==> config.mk <==
export PLATFORM = asap7
export DESIGN_NAME = des_key_schedule
export DESIGN_NICKNAME = d
export VERILOG_FILES = /design/src/rtl/des_pkg.sv /design/src/rtl/permuted_choice_1.sv /design/src/rtl/des_key_schedule.sv
export SDC_FILE = /design/constraint.sdc
export NUM_CORES = 1
export LEC_CHECK = 0
export BUFFER_PORTS_ARGS = -buffer_cell BUFx4_ASAP7_75t_R
export CORE_MARGIN = 1
export CORE_UTILIZATION = 35
export CORNER = BC
export DETAILED_ROUTE_END_ITERATION = 16
export PLACE_DENSITY = 0.65
export SYNTH_ARGS = -nofsm -noshare
export SYNTH_HDL_FRONTEND = slang
export SYNTH_HIERARCHICAL = 1
export SYNTH_MINIMUM_KEEP_SIZE = 0
export SYNTH_SLANG_ARGS = --single-unit
export TNS_END_PERCENT = 5
==> constraint.sdc <==
# times in ps, capacitances in fF
create_clock -name clk -period 220 [get_ports clk]
set_clock_uncertainty 20 [all_clocks]
set_input_delay 44 -clock clk [delete_from_list [all_inputs] [get_ports clk]]
set_output_delay 44 -clock clk [all_outputs]
set_load 5 [all_outputs]
==> src/rtl/des_pkg.sv <==
// Shared DES key-schedule constants, state encoding and rotation helpers.
// C||D layout: bits [27:0] hold C, [55:28] hold D, index 0 = DES bit 1 of each half.
package des_pkg;

   localparam int DES_ROUNDS = 16;
   localparam int KEY_W      = 64;
   localparam int CD_W       = 56;
   localparam int HALF_W     = 28;
   localparam int SUBKEY_W   = 48;

   // Entry n holds the shift of DES round n+1.
   localparam int unsigned SHIFT_SCHEDULE [DES_ROUNDS] =
      '{1, 1, 2, 2, 2, 2, 2, 2, 1, 2, 2, 2, 2, 2, 2, 1};

   localparam int PC1_TABLE [CD_W] = '{
      57, 49, 41, 33, 25, 17,  9,
       1, 58, 50, 42, 34, 26, 18,
      10,  2, 59, 51, 43, 35, 27,
      19, 11,  3, 60, 52, 44, 36,
      63, 55, 47, 39, 31, 23, 15,
       7, 62, 54, 46, 38, 30, 22,
      14,  6, 61, 53, 45, 37, 29,
      21, 13,  5, 28, 20, 12,  4
   };

   typedef enum logic {
      ST_IDLE = 1'b0,
      ST_RUN  = 1'b1
   } ks_state_t;

   function automatic int unsigned shift_for_round(input logic [3:0] rnd0);
      return SHIFT_SCHEDULE[rnd0];
   endfunction

   // DES left shift moves bit i+k into position i; with index 0 = DES bit 1
   // that is a right shift of the vector.
   function automatic logic [HALF_W-1:0] rotl_half(input logic [HALF_W-1:0] h,
                                                    input int unsigned k);
      return (h >> k) | (h << (HALF_W - k));
   endfunction

   function automatic logic [HALF_W-1:0] rotr_half(input logic [HALF_W-1:0] h,
                                                    input int unsigned k);
      return (h << k) | (h >> (HALF_W - k));
   endfunction

   function automatic logic [CD_W-1:0] rotl_cd(input logic [CD_W-1:0] cd,
                                               input int unsigned k);
      return {rotl_half(cd[CD_W-1:HALF_W], k), rotl_half(cd[HALF_W-1:0], k)};
   endfunction

   function automatic logic [CD_W-1:0] rotr_cd(input logic [CD_W-1:0] cd,
                                               input int unsigned k);
      return {rotr_half(cd[CD_W-1:HALF_W], k), rotr_half(cd[HALF_W-1:0], k)};
   endfunction

endpackage

==> src/rtl/permuted_choice_1.sv <==
// Combinational DES PC-1: 64-bit key (index i = DES bit i+1) to 56-bit C||D.
module permuted_choice_1
   import des_pkg::*;
(
   input  logic [KEY_W-1:0] i_key,
   output logic [CD_W-1:0]  o_cd
);

   // Parity bits (DES bits 8,16,..,64) never reach the schedule.
   logic w_parity_unused;
   assign w_parity_unused = ^{i_key[7], i_key[15], i_key[23], i_key[31],
                              i_key[39], i_key[47], i_key[55], i_key[63]};

   generate
      for (genvar gi = 0; gi < CD_W; gi++) begin : g_pc1
         assign o_cd[gi] = i_key[PC1_TABLE[gi] - 1];
      end
   endgenerate

endmodule

==> src/rtl/des_key_schedule.sv <==
// Sequential DES key schedule: loads a key through PC-1, then hands out the
// sixteen C||D round values (encrypt or decrypt order) over a valid/ready port.
module des_key_schedule
   import des_pkg::*;
#(
   parameter int NUM_ROUNDS = DES_ROUNDS
)
(
   input  logic             clk,
   input  logic             rst_n,
   input  logic             key_valid,
   output logic             key_ready,
   input  logic [KEY_W-1:0] key_in,
   input  logic             decrypt,
   output logic             ks_valid,
   input  logic             ks_ready,
   output logic [CD_W-1:0]  ks_cd,
   output logic [3:0]       ks_round,
   output logic             busy
);

   localparam logic [3:0] LAST_ROUND = 4'(NUM_ROUNDS - 1);

   ks_state_t        r_state;
   logic             r_mode;
   logic             r_valid;
   logic [CD_W-1:0]  r_cd;
   logic [3:0]       r_round;

   logic [CD_W-1:0]  w_pc1;
   logic [CD_W-1:0]  w_load_cd;
   logic [CD_W-1:0]  w_next_cd;
   logic             w_last;

   permuted_choice_1 u_pc1 (
      .i_key (key_in),
      .o_cd  (w_pc1)
   );

   // Decrypt starts from CD16, which equals PC1(key) since the shifts sum to 28.
   assign w_load_cd = decrypt ? w_pc1 : rotl_cd(w_pc1, shift_for_round(4'd0));

   // Encrypt steps to round r_round+2, decrypt undoes round 16-r_round.
   assign w_next_cd = r_mode ? rotr_cd(r_cd, shift_for_round(4'd15 - r_round))
                             : rotl_cd(r_cd, shift_for_round(r_round + 4'd1));

   assign w_last = (r_round == LAST_ROUND);

   always_ff @(posedge clk or negedge rst_n) begin
      if (!rst_n) begin
         r_state <= ST_IDLE;
         r_mode  <= 1'b0;
         r_valid <= 1'b0;
         r_cd    <= '0;
         r_round <= '0;
      end else begin
         case (r_state)
            ST_IDLE: begin
               if (key_valid) begin
                  r_state <= ST_RUN;
                  r_mode  <= decrypt;
                  r_cd    <= w_load_cd;
                  r_round <= '0;
                  r_valid <= 1'b1;
               end
            end
            ST_RUN: begin
               if (r_valid && ks_ready) begin
                  if (w_last) begin
                     r_valid <= 1'b0;
                     r_state <= ST_IDLE;
                  end else begin
                     r_round <= r_round + 4'd1;
                     r_cd    <= w_next_cd;
                  end
               end
            end
            default: r_state <= ST_IDLE;
         endcase
      end
   end

   assign key_ready = (r_state == ST_IDLE);
   assign busy      = (r_state == ST_RUN);
   assign ks_valid  = r_valid;
   assign ks_cd     = r_cd;
   assign ks_round  = r_round;

endmodule

Word level (Yosys, flattened, before mapping):

Memories as Yosys holds them, arrays and structs flattened.
Index checks and enable logic that the tools add are counted.

* bits in read-only memories: 1024
* output and inout bits: 63
* input bits: 69
* register bits: 63
* memories kept: 2

Memory list
* (no name shown): depth 16, bits a word 32, rd ports 1, clocked after memory_dff 0, wr ports 0, line des_pkg.sv:32 `return SHIFT_SCHEDULE[rnd0];`
* (no name shown): depth 16, bits a word 32, rd ports 1, clocked after memory_dff 0, wr ports 0, line des_pkg.sv:32

* bitwise gates (word level): 9
* reductions and logical operators: 4
* shift operators: 8
* muxes and demuxes: 22
* eq/ne operators: 5
* $add $sub $neg: 4
* $lt $le $gt $ge: 2

Operators with widths (count)
* $mux 56: 5
* $mux 32: 4
* $shl 28x32->28: 4
* $shr 28x32->28: 4
* $or 28x28->28: 4
* $pmux 56 s2: 1
* $sub 5x32->32 const A: 2
* $or 27x28->28: 2
* $mux 4: 3
* $ge 5x5->1 const B: 2
* $not 4->5: 2
* $pmux 4 s2: 1
* $mux 1: 6
* $reduce_and 3->1: 2
* $add 4x1->4 const B: 1
* $eq 4x4->1 const B: 1
* $ne 2x1->1 const B: 2
* $ne 2x2->1 const B: 2
* $pmux 1 s2: 2
* $sub 4x4->4 const A: 1
* $reduce_and 2->1: 1
* $logic_and 1x1->1: 1
* $not 1->1: 1

Depth between registers and ports, before layout:

Gate-level depths: netlist of run 1.

* depth after elaboration: 12
* gate-level depth with buffers: 8
* mapped depth without buffers: 5

Cells and area by module:

The synthesis of run 1 kept the hierarchy.

Modules (own cells, without submodules)
* des_key_schedule: area each 85.191 sq um, times used 1, cells each 751
* permuted_choice_1: area each 4.082 sq um, times used 1, cells each 56

Worst setup path before layout of run 1:

Ideal clock, no wire load.

* kind: reg-to-reg
* start point: register r_state, in the netlist busy
* end point: register r_round[3], in the netlist ks_round[3]
* slack: -5.4 ps
* period minus slack after synthesis: 225.4 ps
* arrival: 190.2 ps
* stages on the path, launching flop included: 8
* setup time: 15.2 ps
* cell sequence: DFFASRHQNx1 BUFx2 NOR2x1 AND3x2 NOR2x2 BUFx6f OR4x1 AOI21x1

* longest elaborated chain between the ends: 3
* elaborated cells between the ends (all ways): 6
* classes of those cells: 3 x eq/ne; 1 x mux; 1 x bitwise; 1 x reduce/logical

RTL lines
* start: declaration: line des_key_schedule.sv:24 `ks_state_t r_state;`
* start signal: assignment: line des_key_schedule.sv:51 `r_state <= ST_IDLE;`
* start signal: assignment: line des_key_schedule.sv:60 `r_state <= ST_RUN;`
* start signal: assignment: line des_key_schedule.sv:71 `r_state <= ST_IDLE;`
* $not 1->1 (no line)
* $ne 2x2->1 (no line)
* $reduce_and 3->1 (no line)
* end signal: assignment: line des_key_schedule.sv:73 `r_round <= r_round + 4'd1;`
* end: declaration: line des_key_schedule.sv:28 `logic [3:0] r_round;`

Several ways; a longest one is shown, not always the timed one.
A chain may end at the register's enable or synchronous reset.

Final worst setup path of run 1:

* start point: register r_state, in the netlist busy
* end point: register r_cd[2], in the netlist ks_cd[2]

* longest elaborated chain between the ends: 3
* elaborated cells between the ends (all ways): 6
* classes of those cells: 3 x eq/ne; 1 x mux; 1 x bitwise; 1 x reduce/logical

RTL lines
* $not 1->1 (no line)
* $ne 2x2->1 (no line)
* $reduce_and 3->1 (no line)
* end signal: assignment: line des_key_schedule.sv:62 `r_cd <= w_load_cd;`
* end signal: assignment: line des_key_schedule.sv:74 `r_cd <= w_next_cd;`
* end: declaration: line des_key_schedule.sv:27 `logic [CD_W-1:0] r_cd;`

Several ways; a longest one is shown, not always the timed one.

==> results of run 1 <==
## placed cells by master (no fill, tap or decap), types with 3 or more instances in the layout
cell type and n:
NAND2x1 141, AO22x1 13, OAI22x1 28, DFFASRHQNx1 63, TIEHIx1 63, AO22x2 16
BUFx4f 3, AO21x1 200, OA211x2 28, INVx1 88, AOI21x1 30, OR4x1 3
NOR2x1 58, INVx2 3, BUFx6f 18, BUFx4 129, BUFx3 22, BUFx2 4
## kinds of logic (layout without fill, tap and decap cells)
group	Yosys count	in the layout
and+or+nand+nor	212	212
AOI/OAI and AO/OA	319	319
other	1	63
DFF	63	63
buffers and inverters	212	273
## state kept, by name (all words and copies together), names as in the netlist
register and count:
ks_cd 56, ks_round 4, busy 1, ks_valid 1, r_mode 1
## area by class of cell
class / count / area (um2)
timing repair buffer: 166 / 17.73
tie: 63 / 2.756
sequential: 63 / 23.88
clock inverter: 2 / 0.1458
fill: 1385 / 144.3
inverter: 91 / 4.024
clock buffer: 14 / 1.648
multi-input combinational: 531 / 51.61
tap: 116 / 3.383
## per-layer routing
| metal | routed length [um] | global-route usage (%) |
|---|---|---|
| M4 | 192 | 2.487 |
| M6 | 0 | 0 |
| M2 | 890 | 19.82 |
| M7 | 0 | 0 |
| M3 | 909 | 13.80 |
| M5 | 65 | 1.968 |
## power by group
part	internal [mW]	leakage (nW)	switching [mW]	total [mW]
Clock	0.184	1.40	0.167	0.351
Sequential	0.759	7.29	0.315	1.07
Combinational	1.81	46.9	2.04	3.86
Total	2.76	55.6	2.52	5.28
## worst reg2reg max path: stages, from the launching register on
cell	delay [ps]
DFFASRHQNx1	50
BUFx3	23
BUFx6f	23
OA211x2	68
NOR2x1	9
AO22x2	16
## how the worst min path moves through the flow
stage,depth (start not counted),start,end
finish,3,ks_ready,ks_round[0]
global route,3,ks_ready,ks_round[0]
CTS,3,ks_ready,ks_round[0]
detailed placement,1,ks_cd[15],ks_cd[15]
global placement,1,ks_cd[51],ks_cd[51]
floorplan,0,rst_n,busy
## stage by stage
stage	util, %	setup WS [ps]	power, mW
finish	42.16	-1.611	5.280
global route	42.16	-4.176	5.473
CTS	42.11	1.434	5.280
detailed placement	41.29	7.222	4.920
global placement	41.29	9.632	4.905
floorplan	-	1.155	4.236
## what timing repair did
item | in CTS | in global routing
setup buffers | 1 | 1
gates resized for setup | 2 | 3
endpoints found under the hold margin | 4 | 0
endpoints found under the setup margin | 3 | 33
pin swaps | 0 | 3
hold buffers | 2 | 0
==> impl_metrics.tcl, run 1 <==
set metrics [dict create \
    dp_hpwl_um 1526 \
    p_per_area_nw_per_um2 50200 \
    via_per_inst 6.831 \
    startpoint "busy" \
    setup_violations 1 \
    placed_cell_area_um2 103.0 \
    worstSetupPathType "reg2reg" \
    r2r_slack_ps -2 \
    clkLatencyLatePin_ps 47 \
    fmax_mhz 4512 \
    reg2reg_depth 5 \
    cpLargestDelayFamily "compound AO/OA/AOI/OAI gates" \
    rows 58 \
    finalCritPeriodShare_pct 100.7 \
    cp_slowest_stage_delay_ps 50 \
    grt_pass1_vias 6485 \
    avgSynthCellArea_um2 0.1106 \
    first_iter_violations 164 \
    synth_comb_area_leader "compound AO/OA/AOI/OAI gates" \
    hold_viol 0 \
    start_util_pct 35.79 \
    final_area_um2 105.2 \
    clock_sinks 63 \
    die_h_um 17.97 \
    cp-start-kind "flop" \
    synth-adder-area-share_pct 0 \
    ys_top_cells_by_area "DFFASRHQNx1 27%, AO21x1 20%, NAND2x1 14%, BUFx2 7.9%, NOR2x1 5.8%" \
    dr.pass1.iters 4 \
    ir_drop_mv 14.09 \
    cts_tree "done" \
    ys_warn_count 33 \
    clk_pin_slew_worst_paths_ps 16 \
    die-width_um 17.97 \
    netlist.area_leader.share_pct 26.75 \
    fin_crit_ps 221.6 \
    synth-seq-area-share_pct 26.75 \
    post-place-cells 1026 \
    crit_chain "BUFx3 -> BUFx6f -> OA211x2 -> NOR2x1 -> AO22x2" \
    cts_buffer_depth 2 \
    violations "negative setup slack" \
    gp_congestion 0.5504 \
    vias 7145 \
    drcViolationCount 0 \
    hp-class "in2reg" \
    yosys-top-cells-count "200 x AO21x1, 141 x NAND2x1, 97 x BUFx2" \
    cts_root_buffer "BUFx4" \
    wirelength_um 2057 \
    setup-tns-final_ps -1.611 \
    status "finished with violations" \
    cp_slowest_cell "DFFASRHQNx1" \
    overflow 0 \
    track_usage_pct 7.731 \
    maxSlewHeadroom_pct 54.79 \
    yosys_most_used_dff "DFFASRHQNx1" \
    cap_violations 0 \
    io_buffers 123 \
    grt_pass1_wl_um 3253 \
    whs_ps 5.304 \
    critical_path_cell_count 5 \
    r2r_start "busy" \
    grt_max_degree 64 \
    crit_path_end_kind "flop" \
    syn_area_um2 89.27 \
    crit_arrival_ps 236 \
    antenna_cells 0 \
    slew_violations 0 \
    critPathBufInv 2 \
    async_reset_ff_share_pct 100.0 \
    antenna_left 0 \
    coreArea_um2 249.5 \
    drive_above_1_share_pct 25.48 \
    wl_per_cell_um 1.967 \
    yosysMostFrequentCell "AO21x1" \
    crit_end "ks_cd[2]" \
    ys_ff_latch 63 \
    io_pins 132 \
    r2r_end "ks_cd[2]" \
    layout.cells.non_filler 1046 \
    synth_area_leader_cell "DFFASRHQNx1" \
    synth-xor-area-share_pct 0 \
    h-tree-depth 3 \
    synth_compound_area_share_pct 36.83 \
    critical_path_required_ps 234 \
    layout_setup_ws_ps -1.611 \
    synth-simple-area-share_pct 20.92 \
    power.leakage_nw 55.60 \
    ys_types 27 \
    cp_max_fo 41 \
    numCtsBuffers 9 \
    die_area_um2 322.9 \
    nets 994 \
    worst_pin_slew_ps 144.7 \
    rsz0062_at_grt "yes" \
    synthCells 807 \
    syn2layout_area_growth_pct 17.82 \
]
No activity file was read; power rests on OpenSTA's default activity.
==> inputs of run 2 (changes only) <==
SETUP_SLACK_MARGIN = 10.0   (was default)
==> run 2 against run 1 <==
The flow now finishes without violations. Final area is 1.1% higher. Via count rose by 1.8%. Routed wire length up 2.0%. Critical path type unchanged.
==> impl_metrics.tcl, run 2 (synthesis results as in run 1) <==
set metrics [dict create \
    nets 1000 \
    critPathBufInv 2 \
    dp_hpwl_um 1531 \
    dr.pass1.iters 4 \
    wl_per_cell_um 1.999 \
    io_pins 132 \
    maxSlewHeadroom_pct 76.71 \
    cpLargestDelayFamily "compound AO/OA/AOI/OAI gates" \
    cp_common_cell "AO21x1" \
    crit_path_end_kind "flop" \
    first_iter_violations 157 \
    critical_path_required_ps 244 \
    io_buffers 123 \
    cp-start-kind "flop" \
    rsz0062_at_grt "yes" \
    hp-class "in2reg" \
    min_path_cells 3 \
    fin_crit_ps 215.9 \
    hold_viol 0 \
    crit_chain "BUFx3 -> AND4x1 -> NOR2x1 -> BUFx6f -> AO21x1 -> AO21x1 -> AO22x2" \
    finalCritPeriodShare_pct 98.15 \
    worstHoldStart "ks_ready" \
    startpoint "ks_round[1]" \
    layout_commonest_cell "AO21x1" \
    p_clk_share_pct 6.3 \
    die_area_um2 322.9 \
    p_sw_mw 2.528 \
    power.leakage_nw 57.01 \
    p_seq_share_pct 20.2 \
    status "complete, no violations" \
    r2r_start "ks_round[1]" \
    cts_buffer_depth 2 \
    die-width_um 17.97 \
    r2r_end "ks_cd[10]" \
    rows 58 \
    layout_common_cells "200 x AO21x1, 141 x NAND2x1, 124 x BUFx4" \
    numCtsBuffers 9 \
    whs_endpoint "ks_round[0]" \
    wirelength_um 2099 \
    clock_sinks 63 \
    drcViolationCount 0 \
    fmax_mhz 4631 \
    worst_pin_slew_ps 74.53 \
    worstSetupPathType "reg2reg" \
    switching_share_pct 47.73 \
    die_h_um 17.97 \
    antenna_left 0 \
    syn2layout_area_growth_pct 19.11 \
    h-tree-depth 3 \
    p_per_area_nw_per_um2 49810 \
    antenna_cells 0 \
    track_usage_pct 7.696 \
    setup-tns-final_ps 0 \
    cap_violations 0 \
    cp_slowest_cell "DFFASRHQNx1" \
    r2r_slack_ps 4 \
    p_int_mw 2.768 \
    via_per_inst 6.925 \
    grt_max_degree 88 \
    critical_path_cell_count 7 \
    start_util_pct 35.79 \
    largest_register_ff_count 56 \
    clk_pin_slew_worst_paths_ps 16 \
    cts_tree "done" \
    grt_pass1_vias 6653 \
    cp_max_fo 28 \
    clkLatencyLatePin_ps 47 \
    cp_slowest_stage_delay_ps 47 \
    power_frac_comb_pct 73.5 \
    reg2reg_depth 7 \
    overflow 0 \
    drive_above_1_share_pct 26.02 \
    coreArea_um2 249.5 \
    setup_violations 0 \
    fin_util_pct 42.62 \
    grt_pass1_wl_um 3268 \
    slew_violations 0 \
    cts_root_buffer "BUFx4" \
    ir_drop_mv 10.03 \
    vias 7271 \
    n_fill_cell 1389 \
    gp_congestion 0.5558 \
    crit_arrival_ps 240 \
]
==> run 2: cell types whose count changed in the layout (fill, tap and decap cells not counted), moves of 2 or more <==
cell    before  now
INVx3        2    0
BUFx2        4    7
INVx1       88   86
BUFx4      129  124
BUFx8        2    0
BUFx6f      18   25
==> run 2: worst max path at each step <==
stage          slack [ps]           to
2_1_floorplan           5  ks_round[3]
4_1_cts                 7  ks_round[2]
3_3_place_gp           10     ks_cd[8]
5_1_grt              0.03     ks_cd[6]
6_report                4    ks_cd[10]
3_5_place_dp            9     ks_cd[4]
==> run 2: what timing repair did <==
action | in CTS | in global routing
endpoints found under the setup margin | 28 | 61
hold buffers | 4 | 0
hold endpoints to repair | 30 | 0
resized for setup | 7 | 21
cloned | 0 | 1
pin swaps | 0 | 59
setup buffers | 6 | 0
==> run 2: layer usage <==
| layer | GRT usage, % | vias to the layer above | wire, um |
|---|---|---|---|
| M6 | 0 | 0 | 0 |
| M7 | 0 | - | 0 |
| M2 | 19.16 | 3966 | 873 |
| M5 | 2.269 | 0 | 74 |
| M3 | 14.35 | 408 | 975 |
| M1 | - | 2813 | - |
| M4 | 1.989 | 84 | 175 |
==> run 2: layout make-up <==
| type | count | area [um2] | share of cell area [%] |
|---|---|---|---|
| Clock buffer | 14 | 1.604 | 1.508 |
| Tap cell | 116 | 3.383 | 3.181 |
| Timing Repair Buffer | 172 | 18.82 | 17.70 |
| Multi-Input combinational cell | 531 | 51.80 | 48.72 |
| Tie cell | 63 | 2.756 | 2.592 |
| Sequential cell | 63 | 23.88 | 22.46 |
| Inverter | 91 | 4.082 | 3.839 |
==> run 2: power groups by stage <==
stage / logic (mW) / clock network [mW] / registers, mW
2_1_floorplan: 3.22 / 0 / 1.03
3_3_place_gp: 3.78 / 0 / 1.09
3_5_place_dp: 3.79 / 0 / 1.09
4_1_cts: 3.85 / 0.337 / 1.07
5_1_grt: 4.05 / 0.349 / 1.09
6_report: 3.89 / 0.332 / 1.07
==> run 2: stage by stage <==
stage                     total power [mW]  instance area [um2]  worst slack, ps  hold WS (ps)  cells
after global routing                 5.487                106.3          0.03020         3.851   1050
after CTS                            5.254                105.5            6.837         4.110   1049
after detailed placement             4.879                102.9            8.675         25.76   1025
after global placement               4.865                102.9            9.608         25.19   1025
after floorplan                      4.251                92.34            4.920         7.097    869
final                                5.296                106.3            4.075         6.583   1050
==> run 2: worst reg2reg max path, stage by stage (launching register included) <==
cell and delay [ps]:
DFFASRHQNx1 47, BUFx3 17, AND4x1 27, NOR2x1 17
BUFx6f 22, AO21x1 29, AO21x1 15, AO22x2 18
==> inputs of run 3 (changes only) <==
REMOVE_ABC_BUFFERS = 1   (was default)
==> run 3 against run 2 <==
Via count shrank 0.77%. Register-to-register slack is essentially flat. Utilization grew 0.98 points. Sequential power about the same.
==> impl_metrics.tcl, run 3 (synthesis results as in run 1) <==
set metrics [dict create \
    hold_viol 0 \
    cp_max_fo 13 \
    worst_pin_slew_ps 152.4 \
    nets 1010 \
    cts_buffer_depth 2 \
    antenna_cells 0 \
    crit_chain "BUFx3 -> AOI211x1 -> OR2x6 -> BUFx6f -> AO21x1 -> AO21x1 -> AO22x1" \
    grt_pass1_vias 6877 \
    rows 58 \
    cap_violations 0 \
    numCtsBuffers 9 \
    io_buffers 123 \
    clk_pin_slew_worst_paths_ps 16 \
    cp_slowest_stage_delay_ps 49 \
    coreArea_um2 249.5 \
    overflow 0 \
    start_util_pct 35.79 \
    dp_hpwl_um 1471 \
    ir_drop_mv 14.56 \
    crit_path_end_kind "flop" \
    layout.cells.non_filler 1062 \
    syn2layout_area_growth_pct 21.84 \
    fmax_mhz 4604 \
    setup_violations 0 \
    io_pins 132 \
    h-tree-depth 3 \
    grt_pass1_wl_um 3437 \
    power.leakage_nw 59.95 \
    finalCritPeriodShare_pct 98.73 \
    gp_congestion 0.5641 \
    setup-tns-final_ps 0 \
    post-place-cells 1019 \
    maxSlewHeadroom_pct 52.37 \
    cts_root_buffer "BUFx4" \
    rsz0062_at_grt "yes" \
    clkLatencyLatePin_ps 47 \
    layout_common_cells "200 x AO21x1, 141 x NAND2x1, 126 x BUFx4" \
    track_usage_pct 8.331 \
    clock_sinks 63 \
    worstSetupPathType "reg2reg" \
    first_iter_violations 117 \
    cp_common_cell "AO21x1" \
    via_per_inst 6.794 \
    drcViolationCount 0 \
    layout_setup_ws_ps 2.801 \
    layout_commonest_cell "AO21x1" \
    die_h_um 17.97 \
    drive_above_1_share_pct 27.17 \
    grt_max_degree 64 \
    wl_per_cell_um 2.082 \
    cp_slowest_cell "DFFASRHQNx1" \
    cp-start-kind "flop" \
    status "complete, no violations" \
    wirelength_um 2211 \
    crit_arrival_ps 241 \
    largest_register_ff_count 56 \
    p_per_area_nw_per_um2 51020 \
    critical_path_required_ps 244 \
    fin_crit_ps 217.2 \
    cts_tree "done" \
    dr.pass1.iters 3 \
    slew_violations 0 \
    n_fill_cell 1323 \
    die_area_um2 322.9 \
    hp-class "in2async" \
    antenna_left 0 \
    die-width_um 17.97 \
    vias 7215 \
    post-place-ws_ps 5.876 \
]
-- run 3: changes by cell type in the layout (fill, tap and decap cells not counted), sizes merged --
| cell | before | now |
|---|---|---|
| BUF | 186 | 197 |
| NOR2 | 60 | 61 |
-- run 3: power by group --
group | total (mW) | switching [mW] | internal, mW
logic | 4.05 | 2.12 | 1.93
clock network | 0.433 | 0.164 | 0.269
registers | 1.07 | 0.310 | 0.759
-- run 3: final timing paths --
check	from	endpoint	slack [ps]	depth (start not counted)
worst min register to register	ks_cd[3]	ks_cd[3]	25	1
worst max-delay path	ks_round[0]	ks_cd[26]	3	7
worst max register to register	ks_round[0]	ks_cd[26]	3	7
min in group clk	ks_ready	ks_round[0]	6	3
worst min-delay path	rst_n	ks_cd[4]	4	2
max in group asynchronous	rst_n	ks_cd[48]	133	2
-- run 3: per-stage QoR --
stage | hold slack, ps | utilization, % | total power [mW] | instance area [um2]
after floorplan | 7.097 | - | 4.334 | 82.17
after global placement | 25.17 | 41.06 | 4.857 | 102.4
after detailed placement | 25.33 | 41.06 | 4.878 | 102.4
after CTS | 3.338 | 43.37 | 5.504 | 108.2
after global routing | 3.178 | 43.60 | 5.744 | 108.8
final | 3.604 | 43.60 | 5.549 | 108.8
-- run 3: repair_timing --
| action | in CTS | in global routing |
|---|---|---|
| hold buffers | 2 | 0 |
| endpoints found under the hold margin | 8 | 0 |
| setup buffers | 14 | 0 |
| gates resized for setup | 28 | 17 |
| endpoints found under the setup margin | 54 | 68 |
| pin swaps | 2 | 26 |
| cloned | 11 | 0 |
-- run 3: cell type report --
cell class              count  area (um2)  share of cell area [%]
inverters                  91       4.082                   3.753
well taps                 116       3.383                   3.110
multi-input cells         532       52.09                   47.90
flip-flops and latches     63       23.88                   21.96
clock buffers              16       2.318                   2.131
repair buffers            181       20.25                   18.62
tie cells                  63       2.756                   2.534
-- run 3: critical path: cells and delay by family, from the launching register on --
kind / cells / cell delay (ps)
flip-flops: 1 / 49
AND/OR/NAND/NOR: 1 / 30
buffers and inverters: 2 / 35
AO/OA/AOI/OAI: 4 / 75
-- run 3: layer usage --
layer	wire length, um	track usage [%]	share of wire (%)
M2	792	17.78	36
M3	1140	17.94	52
M4	204	2.377	9.2
M5	74	2.307	3.3
M6	0	0	0
M7	0	0	0
